[src/rtl/os_scale_stage_pkg.sv]
`default_nettype none
// +----------------------------------------------------------------------+
// | Package     : os_scale_stage_pkg                                     |
// | Description : Config-bus address map, reset-time config values and   |
// |               config-op decode shared by the os_scale_stage slice.   |
// | Revision    : 1.0  initial release                                   |
// +----------------------------------------------------------------------+
package os_scale_stage_pkg;

  // Config bus endpoint addresses
  localparam int OSC_OS_ADDR  = 'h0030;
  localparam int OSC_EN_ADDR  = 'h0031;
  localparam int OSC_CLR_RQST = 'h0032;

  // Per-channel config values loaded by reset
  localparam int OSC_OS_INIT = 0;
  localparam int OSC_EN_INIT = 1;

  typedef enum logic [1:0] {
    CFG_NONE = 2'd0,
    CFG_OS   = 2'd1,
    CFG_EN   = 2'd2,
    CFG_CLR  = 2'd3
  } cfg_op_e;

  // Map a config-bus address onto the operation this stage performs
  function automatic cfg_op_e decode_cfg(input int unsigned addr);
    cfg_op_e op;
    op = CFG_NONE;
    if (addr == OSC_OS_ADDR)       op = CFG_OS;
    else if (addr == OSC_EN_ADDR)  op = CFG_EN;
    else if (addr == OSC_CLR_RQST) op = CFG_CLR;
    return op;
  endfunction

endpackage
`default_nettype wire

[src/rtl/os_round_sat.sv]
`default_nettype none
// +----------------------------------------------------------------------+
// | Module      : os_round_sat                                           |
// | Description : Combinational divide-by-2^os with round-half-up,       |
// |               followed by saturation to a signed W_DATA result.      |
// | Revision    : 1.0  initial release                                   |
// +----------------------------------------------------------------------+
module os_round_sat #(
  parameter int W_SUM  = 27,
  parameter int W_DATA = 18,
  parameter int W_OS   = 5
) (
  input  logic signed [W_SUM-1:0]  sum,
  input  logic        [W_OS-1:0]   os,
  output logic signed [W_DATA-1:0] result,
  output logic                     sat
);

  // Output range expressed at the one-bit-wider internal width
  localparam logic signed [W_SUM:0] C_MAX = {{(W_SUM-W_DATA+2){1'b0}}, {(W_DATA-1){1'b1}}};
  localparam logic signed [W_SUM:0] C_MIN = {{(W_SUM-W_DATA+2){1'b1}}, {(W_DATA-1){1'b0}}};

  logic signed [W_SUM:0] rnd;
  logic signed [W_SUM:0] t;
  logic signed [W_SUM:0] q;

  // Add half an LSB of the shifted result, shift arithmetically, then clamp
  always_comb begin
    rnd = '0;
    if (os != '0) rnd = (W_SUM+1)'(1) << (os - W_OS'(1));
    // One extra bit keeps sum + rnd from wrapping at the positive limit
    t = {sum[W_SUM-1], sum} + rnd;
    q = t >>> os;
    sat    = 1'b0;
    result = q[W_DATA-1:0];
    if (q > C_MAX) begin
      sat    = 1'b1;
      result = C_MAX[W_DATA-1:0];
    end else if (q < C_MIN) begin
      sat    = 1'b1;
      result = C_MIN[W_DATA-1:0];
    end
  end

endmodule
`default_nettype wire

[src/rtl/os_scale_stage.sv]
`default_nettype none
// +----------------------------------------------------------------------+
// | Module      : os_scale_stage                                         |
// | Description : Post-oversample normalisation. Per channel: scale the  |
// |               accumulated sum by 2^-os with rounding, saturate, gate |
// |               by channel enable and keep sticky saturation flags.    |
// | Revision    : 1.0  initial release                                   |
// +----------------------------------------------------------------------+
module os_scale_stage
  import os_scale_stage_pkg::*;
#(
  parameter int W_CHAN    = 5,
  parameter int N_CHAN    = 20,
  parameter int W_DATA    = 18,
  parameter int W_SUM     = 27,
  parameter int W_OS      = 5,
  parameter int W_WR_ADDR = 16,
  parameter int W_WR_CHAN = 5,
  parameter int W_WR_DATA = 49
) (
  input  logic                     clk_in,
  input  logic                     rst_in,
  input  logic                     dv_in,
  input  logic [W_CHAN-1:0]        chan_in,
  input  logic signed [W_SUM-1:0]  sum_in,
  input  logic                     wr_en,
  input  logic [W_WR_ADDR-1:0]     wr_addr,
  input  logic [W_WR_CHAN-1:0]     wr_chan,
  input  logic [W_WR_DATA-1:0]     wr_data,
  output logic                     dv_out,
  output logic [W_CHAN-1:0]        chan_out,
  output logic signed [W_DATA-1:0] data_out,
  output logic [N_CHAN-1:0]        sat_out
);

  cfg_op_e           cfg_op;
  logic              wr_hit;
  logic [W_OS-1:0]   wr_os;

  // Per-channel config and status
  logic [W_OS-1:0]   os_mem_q [N_CHAN];
  logic [W_OS-1:0]   os_mem_d [N_CHAN];
  logic [N_CHAN-1:0] en_mem_q, en_mem_d;
  logic [N_CHAN-1:0] clr_rqst_q, clr_rqst_d;
  logic [N_CHAN-1:0] sat_q, sat_d;

  // P1 (fetch) registers
  logic              chan_ok;
  logic              dv_p1_q, dv_p1_d;
  logic [W_CHAN-1:0] chan_p1_q, chan_p1_d;
  logic signed [W_SUM-1:0] sum_p1_q, sum_p1_d;
  logic [W_OS-1:0]   os_p1_q, os_p1_d;
  logic              en_p1_q, en_p1_d;

  // P2 (scale) registers
  logic              dv_out_q, dv_out_d;
  logic [W_CHAN-1:0] chan_out_q, chan_out_d;
  logic signed [W_DATA-1:0] data_out_q, data_out_d;

  logic signed [W_DATA-1:0] rs_result;
  logic              rs_sat;

  // Decode the config bus; the shift clamp is applied here so stored values are always legal
  always_comb begin
    cfg_op = decode_cfg(32'(wr_addr));
    wr_hit = wr_en && (32'(wr_chan) < N_CHAN);
    wr_os  = (32'(wr_data[W_OS-1:0]) > 32'(W_SUM-1)) ? W_OS'(W_SUM-1) : wr_data[W_OS-1:0];
  end

  // Config memory updates; a clear request lives for exactly one cycle
  always_comb begin
    os_mem_d   = os_mem_q;
    en_mem_d   = en_mem_q;
    clr_rqst_d = '0;
    if (wr_hit) begin
      case (cfg_op)
        CFG_OS:  os_mem_d[wr_chan]   = wr_os;
        CFG_EN:  en_mem_d[wr_chan]   = wr_data[0];
        CFG_CLR: clr_rqst_d[wr_chan] = 1'b1;
        default: ;
      endcase
    end
  end

  // P1 fetch: reads registered config, so a same-cycle write is seen only by later samples
  always_comb begin
    chan_ok   = 32'(chan_in) < N_CHAN;
    dv_p1_d   = dv_in && chan_ok && !clr_rqst_q[chan_in];
    chan_p1_d = chan_in;
    sum_p1_d  = sum_in;
    os_p1_d   = chan_ok ? os_mem_q[chan_in] : '0;
    en_p1_d   = chan_ok && en_mem_q[chan_in];
  end

  os_round_sat #(
    .W_SUM  (W_SUM),
    .W_DATA (W_DATA),
    .W_OS   (W_OS)
  ) u_round_sat (
    .sum    (sum_p1_q),
    .os     (os_p1_q),
    .result (rs_result),
    .sat    (rs_sat)
  );

  // P2 scale: emit enabled samples not hit by a clear; data holds between valid outputs
  always_comb begin
    dv_out_d   = dv_p1_q && en_p1_q && !clr_rqst_q[chan_p1_q];
    chan_out_d = chan_p1_q;
    data_out_d = dv_out_d ? rs_result : data_out_q;
  end

  // Sticky saturation flags; a clear overrides a same-cycle saturation
  always_comb begin
    for (int i = 0; i < N_CHAN; i++) begin
      if (clr_rqst_q[i])
        sat_d[i] = 1'b0;
      else if (dv_out_d && rs_sat && (32'(chan_p1_q) == i))
        sat_d[i] = 1'b1;
      else
        sat_d[i] = sat_q[i];
    end
  end

  // State registers with asynchronous active-low reset
  always_ff @(posedge clk_in or negedge rst_in) begin
    if (!rst_in) begin
      for (int i = 0; i < N_CHAN; i++) os_mem_q[i] <= W_OS'(OSC_OS_INIT);
      en_mem_q   <= {N_CHAN{OSC_EN_INIT[0]}};
      clr_rqst_q <= '0;
      sat_q      <= '0;
      dv_p1_q    <= 1'b0;
      chan_p1_q  <= '0;
      sum_p1_q   <= '0;
      os_p1_q    <= '0;
      en_p1_q    <= 1'b0;
      dv_out_q   <= 1'b0;
      chan_out_q <= '0;
      data_out_q <= '0;
    end else begin
      os_mem_q   <= os_mem_d;
      en_mem_q   <= en_mem_d;
      clr_rqst_q <= clr_rqst_d;
      sat_q      <= sat_d;
      dv_p1_q    <= dv_p1_d;
      chan_p1_q  <= chan_p1_d;
      sum_p1_q   <= sum_p1_d;
      os_p1_q    <= os_p1_d;
      en_p1_q    <= en_p1_d;
      dv_out_q   <= dv_out_d;
      chan_out_q <= chan_out_d;
      data_out_q <= data_out_d;
    end
  end

  assign dv_out   = dv_out_q;
  assign chan_out = chan_out_q;
  assign data_out = data_out_q;
  assign sat_out  = sat_q;

endmodule
`default_nettype wire

[config.mk]
export PLATFORM = ihp-sg13g2
export DESIGN_NAME = os_scale_stage
export DESIGN_NICKNAME = d
export VERILOG_FILES = /design/src/rtl/os_scale_stage_pkg.sv /design/src/rtl/os_round_sat.sv /design/src/rtl/os_scale_stage.sv
export SDC_FILE = /design/constraint.sdc
export NUM_CORES = 1
export LEC_CHECK = 0
export BUFFER_PORTS_ARGS = -buffer_cell sg13g2_buf_2
export CAP_MARGIN = 20
export CORE_ASPECT_RATIO = 0.7
export CORE_UTILIZATION = 55
export CTS_BUF_LIST = sg13g2_buf_8 sg13g2_buf_16
export DETAILED_ROUTE_END_ITERATION = 10
export PLACE_DENSITY_LB_ADDON = 0.3
export SLEW_MARGIN = 20
export SYNTH_ARGS = -nofsm -noshare
export SYNTH_HDL_FRONTEND = slang
export SYNTH_SLANG_ARGS = --single-unit
export TNS_END_PERCENT = 50
[constraint.sdc]
create_clock -name clk_in -period 2.9 [get_ports clk_in]
set_input_delay 0.58 -clock clk_in [delete_from_list [all_inputs] [get_ports clk_in]]
set_output_delay 0.58 -clock clk_in [all_outputs]
set_load 0.1 [all_outputs]
==> key figures, run 1 <==
Detailed routing
  – Avg WL per Cell: 30.7 µm
  – Via count: between 10000 and 15000
  – DRC viols: 0
  – Metal3 Wirelength: 31300 µm
  – Final wirelength: 61800 µm
  – Post-DRT Antenna Nets: 0
  – Via density: 6.65
  – Pre-antenna DRT Iters: 5
  – Metal2 WL: 27500 µm
  – Metal4 WL: 2710 µm
  – First-iteration detailed-routing DRC count: roughly 840

Final layout
  – Design area: 0.0311 mm²
  – Share of cells above drive strength 1: a little over an eighth
  – Most frequent cells in the layout: buf_1, dfrbpq_1, buf_2, mux2_1, o21ai_1
  – Final #Nets: 2117
  – Diode count: 0
  – Synthesis-to-layout area growth: 18.0%
  – Final std cells w/o fill: 2010
  – Commonest non-fill, non-tap cell in the layout: buf_1

Die
  – TAP cells: 0
  – Placement Rows: 48
  – DIE HEIGHT: 218 µm
  – Boundary Pins: 150
  – DIE WIDTH: 297 µm
  – Full die area: roughly 0.065 mm²
  – Core outline area: 0.0474 mm²
  – Starting density of the core: 55.7%

Clocking
  – Clock insertion delay at the later pin of the skew report: 0.31 ns
  – Clock Pin Slew Worst Setup and Hold Paths: roughly 0.030 ns
  – CTS buffer count: 33
  – CTS tree: built
  – CTS sink count: roughly 220
  – Htree depth: 2
  – Max clock buf depth: 3
  – # hold bufs at CTS: 0
  – Clock Root Buffer: buf_8

Synthesis
  – Synthesized area: between 0.02 and 0.03 mm²
  – Mapped Cells: 1561
  – Area contributors post-synth: dfrbpq_1, mux2_1, mux4_1
  – #FFs+latches synth: 223
  – Distinct cells, synth: 37
  – Synth warn: 1
  – Most used DFF post-synth: dfrbpq_1
  – Post-synth top area share: 41.4%
  – Seq/Total Area, Yosys: 41.4%
  – Syn avg cell area: 16.9 µm²
  – Synth area leader: dfrbpq_1
  – Syn Nets: approximately 1700

Placed design
  – Final Wtd Congestion: between 0.5 and 0.6
  – Dpl hpwl: 48100 µm
  – Port Buf Inserts: 105
  – Placed cell area: 0.0286 mm²
  – Placed Cells: 1877
  – Dpl ws: -0.268 ns

STA
  – Clk_skew: about 0.017 ns
  – Crit path time final: 3.11 ns
  – Number of setup violations in the final report: 37
  – Final-report hold violation count: 0
  – F_max: 322 MHz
  – Period utilization: 107%
  – Max Slew Vio Count: 0
  – Slew Limit Headroom: 82.4%
  – RSZ-0062 raised after global routing: yes
  – Final worst slack: -0.207 ns
  – Max-fanout violation count: 0
  – Fin Hold WS: 0.263 ns
  – Worst-Margin Slew: ~0.44 ns

Hold path
  – Tightest Hold Check Type: register to register

Power and ir drop
  – PwrDens: 247 mW/mm²
  – Worst vdd ir: 7800 µV
  – Leak: 1220 nW
  – Pwr Total: 7.68 mW

Global routing
  – Initial antenna violation count: 0
  – First-pass GRT wire length: 94800 µm
  – Number of global-route vias before repair: 13700
  – Largest net degree at the start of global routing: 9
  – Grt ovf: 0
  – Total GRT Usage: 12.3%

Setup path
  – CP cell instances: nor2b_2, nand4_1, a221oi_1, nand4_1, a21o_2, a22oi_1, buf_1, mux2_1, nor4_2, o21ai_1, a221oi_1, buf_1, a21oi_2, o21ai_1, buf_4, buf_1, o21ai_1, a22oi_1
  – Slowest stage cell, crit path: a221oi_1
  – WP data required: 3.08 ns
  – CP max stage delay: roughly 0.26 ns
  – WS Path Type: register to register
  – Startpoint Class: register
  – Arrival time worst endpoint: 3.29 ns
  – Critical path peak fanout: 7
  – Critical path capture point type: register

Outcome
  – Outcome: complete, but fails checks
  – Violated checks: setup timing

Job
  – MaxCap Viol Count: 0
## worst paths after layout
kind,from,endpoint,slack (ns),cells after the start
max,os_p1_q[0],data_out[2],-0.21,18
min,chan_out_d[2],chan_out[2],0.26,0
max reg2reg,os_p1_q[0],data_out[2],-0.21,18
min reg2reg,chan_out_d[2],chan_out[2],0.26,0
max in group asynchronous,rst_in,os_mem_q[74],1.47,5
min in group asynchronous,rst_in,dv_out,0.59,1
## area by class of cell
cell class / instances / area [µm²]
fillers: 2258 / 16200
multi-input cells: 1109 / 13600
flip-flops and latches: 223 / 10900
repair buffers: 597 / 4920
clock buffers: 33 / 1390
inverters: 47 / 261
clock inverters: 1 / 5.44
## synth_stat cells, types with 2 or more instances
master	number
nor2b_2	2
and4_1	8
nor4_1	22
a21o_1	32
or3_1	10
o21ai_1	132
nor3_2	4
nand3_1	32
nor2_1	95
nand2_1	122
nor3_1	47
mux2_1	144
dfrbpq_1	223
and2_1	43
nand4_1	34
inv_2	2
inv_1	45
and3_1	17
xor2_1	6
a21oi_2	3
a22oi_1	47
mux4_1	53
buf_4	13
a221oi_1	14
buf_2	28
or4_1	7
buf_8	10
nand3b_1	19
buf_1	127
nor2b_1	25
buf_16	4
a21oi_1	69
nand2b_1	61
or2_1	29
xnor2_1	30
## registers in the layout, summed over array words and instances (netlist names)
register    flops
os_mem_q      100
sum_p1_q       27
clr_rqst_q     20
en_mem_q       20
sat_out        20
data_out       18
chan_out        5
chan_out_d      5
os_p1_q         5
dv_out          1
dv_p1_q         1
en_p1_q         1
## repair_timing
item / CTS / global route
endpoints found under the setup margin: 37 / 37
pin swaps: 50 / 41
resized for setup: 52 / 24
setup buffers: 90 / 19
## per-stage QoR
step	setup TNS [ns]	utilization, %
2_1_floorplan	0	-
3_3_place_gp	-5.68	60.4
3_5_place_dp	-6.55	60.4
4_1_cts	-0.160	65.3
5_1_grt	-11.49	65.7
6_report	-5.93	65.7
## layer usage
metal   vias to the layer above  track usage [%]  share of wire (%)
Metal1                     6629                -                  -
Metal2                     6158             26.6                 44
Metal3                      554             22.5                 51
Metal4                       34            0.214                4.4
Metal5                        -            0.105               0.49
## where the power goes
group,total [mW],internal [mW],switching [mW]
registers,4.35,4.29,0.0601
clock network,2.39,1.52,0.866
logic,0.940,0.293,0.648
## worst max-delay path, delay by kind of cell (launching register included)
family	cells	cell delay [ns]
compound gates	9	1.37
simple gates	4	0.69
buf+inv	4	0.51
flops	1	0.23
mux	1	0.16
## cell families (layout without fill, tap and decap cells)
family | after synthesis | in the layout | share of synthesized area [%]
AO/OA/AOI/OAI | 297 | 297 | 11.3
XOR/XNOR | 36 | 36 | 1.98
buffers and inverters | 229 | 678 | 7.74
flip-flops | 223 | 223 | 41.4
multiplexers | 197 | 197 | 17.6
AND/OR/NAND/NOR | 579 | 579 | 19.9
Note: power is estimated with default switching activity, not from simulation.
==> run 2: changes to the inputs <==
--- a/config.mk
+++ b/config.mk
@@ -8,12 +8,13 @@
 export BUFFER_PORTS_ARGS = -buffer_cell sg13g2_buf_2
 export CAP_MARGIN = 20
 export CORE_ASPECT_RATIO = 0.7
-export CORE_UTILIZATION = 55
+export CORE_UTILIZATION = 30
 export CTS_BUF_LIST = sg13g2_buf_8 sg13g2_buf_16
 export DETAILED_ROUTE_END_ITERATION = 10
 export PLACE_DENSITY_LB_ADDON = 0.3
 export SLEW_MARGIN = 20
 export SYNTH_ARGS = -nofsm -noshare
 export SYNTH_HDL_FRONTEND = slang
+export SYNTH_HIERARCHICAL = 1
 export SYNTH_SLANG_ARGS = --single-unit
 export TNS_END_PERCENT = 50
==> run 2 against run 1 <==
Critical path depth up 12; the flow still finishes with violations (setup timing); combinational power up 47%; die area grew 79%.
==> key figures, run 2 <==
Clocking
  – CTS tree: built
  – Max clock buf depth: 3
  – Clock insertion delay at the later pin of the skew report: 0.26 ns
  – Clock Root Buffer: buf_16
  – CTS buffer count: 33
  – Clock Pin Slew Worst Setup and Hold Paths: 0.03 ns
  – Htree depth: 2
  – # hold bufs at CTS: 0
  – CTS sink count: 223

STA
  – Final-report hold violation count: 0
  – Period utilization: 115%
  – Slew Limit Headroom: 79.3%
  – Number of setup violations in the final report: 37
  – Crit path time final: 3.32 ns
  – Max Slew Vio Count: 0
  – F_max: 301 MHz
  – Clk_skew: 0.0169 ns
  – Final worst slack: -0.421 ns
  – RSZ-0062 raised after global routing: yes
  – Worst-Margin Slew: a little over 0.5 ns
  – Fin Hold WS: 0.274 ns
  – Max-fanout violation count: 0
  – Setup TNS: -13.31 ns

Power and ir drop
  – Leak: 3800 nW
  – PwrDens: 246 mW/mm²
  – Worst vdd ir: 5420 µV

Final layout
  – Fillers: 5962
  – Synthesis-to-layout area growth: 21.8%
  – Max reg flops: 100
  – Biggest register: os_mem_q
  – Share of cells above drive strength 1: 15.4%
  – Multi-input gate area: ~0.015 mm²
  – Most frequent cells in the layout: buf_1, dfrbpq_1, mux2_1, buf_2, nor2_1
  – Final std cells w/o fill: 2293
  – Largest registers: os_mem_q (100), sum_p1_q (27)
  – Diode count: 0
  – Final Util: 36.9%
  – Sequential cell area: ~0.011 mm²
  – Final #Nets: 2400
  – Commonest non-fill, non-tap cell in the layout: buf_1

Setup path
  – Flop-to-flop setup slack: -0.42 ns
  – Startpoint Class: register
  – Worst Path Buf+Inv: 16
  – Worst reg2reg path endpoint: data_out[11]
  – WP data required: 3.04 ns
  – Slowest stage cell, crit path: dfrbpq_2
  – FF-to-FF path depth: 30
  – Most common cell on crit path: buf_1
  – Critical path peak fanout: 8
  – CP delay by family, top: buffers and inverters
  – R2R Path Start: os_p1_q[2]
  – CP max stage delay: around 0.24 ns
  – Arrival time worst endpoint: approximately 3.5 ns
  – Critical path capture point type: register
  – WS Path Type: register to register

Placed design
  – Dpl ws: -0.791 ns
  – Placed Cells: 2181
  – Final Wtd Congestion: 0.513
  – Port Buf Inserts: 105
  – Dpl hpwl: 58300 µm

Synthesis
  – Synth warn: 4
  – Compound-gate portion of the synthesized area: a little under an eighth
  – #FFs+latches synth: 223
  – Syn avg cell area: 16.4 µm²
  – Top post-synthesis cells by count: dfrbpq_1, mux2_1, nor2_1
  – Distinct cells, synth: a little over 40
  – Most used DFF post-synth: dfrbpq_1
  – Simple-gate share of the synthesized area: 22.7%
  – Post-synthesis xor/xnor area fraction: 2.03%
  – Post-synth top area share: a little under 40%
  – Synthesized area: 0.0279 mm²
  – Main combinational cell family by area after synthesis: simple AND/OR/NAND/NOR gates
  – Seq/Total Area, Yosys: 39.1%
  – Top-count cell post-synth: dfrbpq_1
  – Multiplexer share of the synthesized area: 17.6%
  – Area contributors post-synth: dfrbpq_1, mux2_1, mux4_1
  – Synth area leader: dfrbpq_1
  – Syn Nets: 1812
  – Mapped Cells: 1706

Hold path
  – Hold Crit Depth: 0
  – Hold Path End: chan_out[4]
  – Startpoint of the worst hold path: chan_out_d[4]
  – Tightest Hold Check Type: register to register

Global routing
  – Grt ovf: 0
  – Initial antenna violation count: 0
  – Number of global-route vias before repair: 15400
  – Total GRT Usage: 7.84%
  – Largest net degree at the start of global routing: 9
  – First-pass GRT wire length: 108000 µm

Detailed routing
  – Final wirelength: 71900 µm
  – Avg WL per Cell: 31.4 µm
  – First-iteration detailed-routing DRC count: 836
  – DRC viols: 0
  – Via density: about 6.4
  – Post-DRT Antenna Nets: 0
  – Via count: approximately 15000
  – Pre-antenna DRT Iters: 5

Die
  – Full die area: 0.116 mm²
  – Placement Rows: 67
  – Starting density of the core: 30.3%
  – Core outline area: 0.0923 mm²
  – DIE WIDTH: 400 µm
  – DIE HEIGHT: 290 µm
  – TAP cells: 0
  – Boundary Pins: 150

Outcome
  – Violated checks: setup timing
  – Outcome: complete, but fails checks

Job
  – MaxCap Viol Count: 0
[run 2: cell types whose count changed in the layout (fill, tap and decap cells not counted), moves of 24 or more]
cell,delta
buf_1,+96
nor2_1,+48
a21oi_1,+42
mux2_1,+33
nand2_2,+27
a22oi_1,-26
a221oi_1,+24
[run 2: layer usage]
layer | track usage (%) | share of wire [%] | routed length [µm]
Metal4 | 0.148 | 2.7 | 1930
Metal2 | 17.7 | 49 | 35100
Metal5 | 0 | 0.053 | 38
Metal3 | 13.8 | 48 | 34800
[run 2: layout make-up]
class | count | share of cell area, %
clock buffers | 33 | 4.40
clock inverters | 1 | 0.0160
inverters | 48 | 0.794
multi-input cells | 1272 | 45.3
flip-flops and latches | 223 | 32.1
repair buffers | 716 | 17.4
[run 2: report_power, final]
| group | internal, mW | switching [mW] |
|---|---|---|
| Sequential | 4.33 | 0.0600 |
| Combinational | 0.474 | 0.910 |
| Clock | 1.66 | 0.933 |
[run 2: cell families after synthesis]
group / count (synthesis)
compound gates: 320
simple gates: 691
xor+xnor: 39
flops: 223
mux: 222
buf+inv: 211
[run 2: worst max-delay path by stage]
stage / from / to / slack [ns] / cells past startpoint
floorplan: os_p1_q[3] / sat_out[10] / 0.004 / 24
global placement: os_p1_q[0] / sat_out[14] / -0.78 / 25
detailed placement: os_p1_q[0] / sat_out[12] / -0.79 / 23
CTS: os_p1_q[2] / data_out[4] / -0.29 / 23
global route: os_p1_q[2] / sat_out[4] / -0.69 / 27
finish: os_p1_q[2] / data_out[11] / -0.42 / 30
[run 2: worst reg2reg max path, delay by kind of cell, from the launching register on]
family / cells / stage delay (ns)
compound gates: 4 / 0.44
buf+inv: 16 / 1.47
flops: 1 / 0.24
simple gates: 8 / 0.80
mux: 2 / 0.24
[run 2: through the flow]
stage / instance area (µm²) / power (mW)
after floorplan: 27900 / 5.32
after global placement: 31500 / 5.74
after detailed placement: 31500 / 5.75
after CTS: 33500 / 8.36
after global routing: 34000 / 8.62
final: 34000 / 8.36
[run 2: timing repair]
| item | in CTS | in global routing |
|---|---|---|
| gates resized for setup | 55 | 34 |
| endpoints found under the setup margin | 37 | 37 |
| pin swaps | 36 | 63 |
| gates cloned | 0 | 0 |
| setup buffers | 28 | 52 |
| hold endpoints to repair | 0 | 0 |
==> run 3: changes to the inputs <==
==> constraint.sdc (replaced) <==
create_clock -name clk_in -period 4.2 [get_ports clk_in]
set_input_delay 0.84 -clock clk_in [delete_from_list [all_inputs] [get_ports clk_in]]
set_output_delay 0.84 -clock clk_in [all_outputs]
set_load 0.1 [all_outputs]
==> run 3 against run 2 <==
Clock skew is 0.0026 ns lower; critical path type unchanged; total power is 32% lower; sequential power is 31% lower; hold slack worse by 0.0062 ns; global-route usage is 0.59 points lower; the run now ends clean; maximum frequency is 16% lower; register-to-register slack better by 0.69 ns; critical path depth is 9 lower; highest routed layer unchanged; combinational power is 38% lower; core utilization is 4.0 points lower; flip-flop and latch count stayed put; via count is 10% lower.
==> key figures, run 3 (synthesized netlist as in run 2, its figures left out) <==
Setup path
  – WS Path Type: register to register
  – FF-to-FF path depth: 21
  – Critical Path Stages: 21
  – CP cell instances: buf_8, buf_1, nor2b_1, mux2_1, a21oi_1, a221oi_1, buf_1, a221oi_1, nor2_1, xnor2_1, o21ai_1, a22oi_1, nand4_1, nand4_1, o21ai_1, a21oi_2, nand2b_1, nor2_1, and2_1, nand4_1, a21oi_1
  – Arrival time worst endpoint: 4.06 ns
  – Critical path capture point type: register
  – Worst Path Buf+Inv: 3
  – Startpoint Class: register
  – Most common cell on crit path: nand4_1
  – Slowest stage cell, crit path: dfrbpq_1
  – R2R Path Start: os_p1_q[0]
  – Flop-to-flop setup slack: 0.27 ns
  – Critical path peak fanout: 8
  – Worst reg2reg path endpoint: sat_out[12]
  – CP max stage delay: ~0.28 ns
  – CP delay by family, top: simple AND/OR/NAND/NOR gates
  – WP data required: 4.33 ns

Clocking
  – Clock Root Buffer: buf_16
  – CTS buffer count: 33
  – Clock insertion delay at the later pin of the skew report: 0.26 ns
  – CTS tree: built
  – Max clock buf depth: 3
  – CTS sink count: around 220
  – Clock Pin Slew Worst Setup and Hold Paths: 0.02 ns
  – # hold bufs at CTS: 0
  – Htree depth: 2

Die
  – Starting density of the core: between 30% and 40%
  – Full die area: 0.116 mm²
  – Placement Rows: 67
  – DIE HEIGHT: 290 µm
  – Boundary Pins: 150
  – DIE WIDTH: 400 µm
  – Core outline area: ~0.092 mm²
  – TAP cells: 0

STA
  – Crit path time final: 3.93 ns
  – Slew Limit Headroom: 81.2%
  – Worst-Margin Slew: 0.472 ns
  – Clk_skew: 0.0143 ns
  – RSZ-0062 raised after global routing: no
  – F_max: 254 MHz
  – Final-report hold violation count: 0
  – Number of setup violations in the final report: 0
  – Max Slew Vio Count: 0
  – Max-fanout violation count: 0
  – Period utilization: 93.7%
  – Setup TNS: 0 ns

Detailed routing
  – Via density: 6.99
  – Metal4 WL: 1740 µm
  – First-iteration detailed-routing DRC count: ~760
  – Metal2 WL: 31700 µm
  – Metal3 Wirelength: 32600 µm
  – Final wirelength: 66100 µm
  – DRC viols: 0
  – Via count: 13200
  – Avg WL per Cell: about 35 µm
  – Pre-antenna DRT Iters: 5
  – Post-DRT Antenna Nets: 0
  – Top sig layer: Metal5

Hold path
  – Tightest Hold Check Type: register to register
  – Startpoint of the worst hold path: clr_rqst_q[11]
  – Hold Path End: sat_out[11]
  – Hold Crit Depth: 1

Final layout
  – Max reg flops: 100
  – Multi-input gate area: 0.0151 mm²
  – Fillers: 5993
  – Largest registers: os_mem_q (100), sum_p1_q (27)
  – Most frequent cells in the layout: dfrbpq_1, buf_1, mux2_1, nor2_1, nand2_1
  – Commonest non-fill, non-tap cell in the layout: dfrbpq_1
  – Sequential cell area: approximately 0.011 mm²
  – Diode count: 0
  – Final #Nets: 1997
  – Biggest register: os_mem_q
  – Synthesis-to-layout area growth: 8.57%
  – Share of cells above drive strength 1: 11.1%
  – Final Util: 32.9%

Global routing
  – Initial antenna violation count: 0
  – Number of global-route vias before repair: approximately 14000
  – First-pass GRT wire length: 99800 µm
  – Total GRT Usage: 7.25%
  – Largest net degree at the start of global routing: 9
  – Grt ovf: 0

Power and ir drop
  – Worst vdd ir: between 2000 and 2500 µV
  – Sequential power share: 53.6%
  – Sw Ratio: approximately 22%
  – PwrDens: 187 mW/mm²
  – Leak: about 4000 nW
  – Comb power frac: between 10% and 20%
  – Clock share of power: 31.3%
  – Switch Pwr: approximately 1.3 mW
  – Internal power contribution: 4.39 mW

Placed design
  – Final Wtd Congestion: 0.514
  – Port Buf Inserts: 105
  – Dpl hpwl: between 50000 and 60000 µm

Outcome
  – Outcome: completed

Job
  – MaxCap Viol Count: 0
## run 3: changes by cell type in the layout (fill, tap and decap cells not counted), moves of 13 or more
cell and delta:
buf_1 -313, buf_2 -60, buf_8 -17, buf_4 -13, nor4_1 +13, nor4_2 -13
## run 3: stage by stage
stage               worst slack (ns)  hold slack (ns)  std cells  cell area, µm²  power (mW)
floorplan                       1.30            0.191       1706           27900        3.68
global placement               0.184            0.265       1843           28700        3.90
detailed placement            0.0901            0.258       1843           28700        3.91
CTS                           0.0821            0.267       1877           30200        5.67
global route                0.000472            0.279       1890           30300        5.82
finish                         0.266            0.268       1890           30300        5.66
## run 3: how the worst max path moves through the flow
stage	start	to	slack [ns]
5_1_grt	os_p1_q[3]	sat_out[14]	0.0005
4_1_cts	os_p1_q[2]	sat_out[12]	0.08
3_5_place_dp	os_p1_q[2]	sat_out[12]	0.09
3_3_place_gp	os_p1_q[0]	sat_out[12]	0.18
6_report	os_p1_q[0]	sat_out[12]	0.27
2_1_floorplan	os_p1_q[3]	sat_out[10]	1.30
## run 3: repair_timing
item	in CTS	in global routing
endpoints found under the hold margin	0	0
setup buffers	0	13
resized for setup	0	1
endpoints found under the setup margin	0	25
## run 3: power by group through the flow
| stage | registers, mW | clock network, mW | logic (mW) |
|---|---|---|---|
| floorplan | 3.31 | 0 | 0.369 |
| global placement | 3.05 | 0 | 0.847 |
| detailed placement | 3.06 | 0 | 0.851 |
| CTS | 3.03 | 1.79 | 0.853 |
| global route | 3.04 | 1.86 | 0.912 |
| finish | 3.03 | 1.77 | 0.853 |
## run 3: layer usage
layer	vias up	track usage (%)
Metal5	-	0
Metal4	5	0.0868
Metal3	326	13.1
Metal2	6249	16.0
Metal1	6634	-
## run 3: area by class of cell
class / instances / area share, %
Clock buffer: 33 / 4.94
Clock inverter: 1 / 0.0180
Timing Repair Buffer: 313 / 8.29
Multi-Input combinational cell: 1272 / 49.8
Sequential cell: 223 / 36.0
Inverter: 48 / 0.892
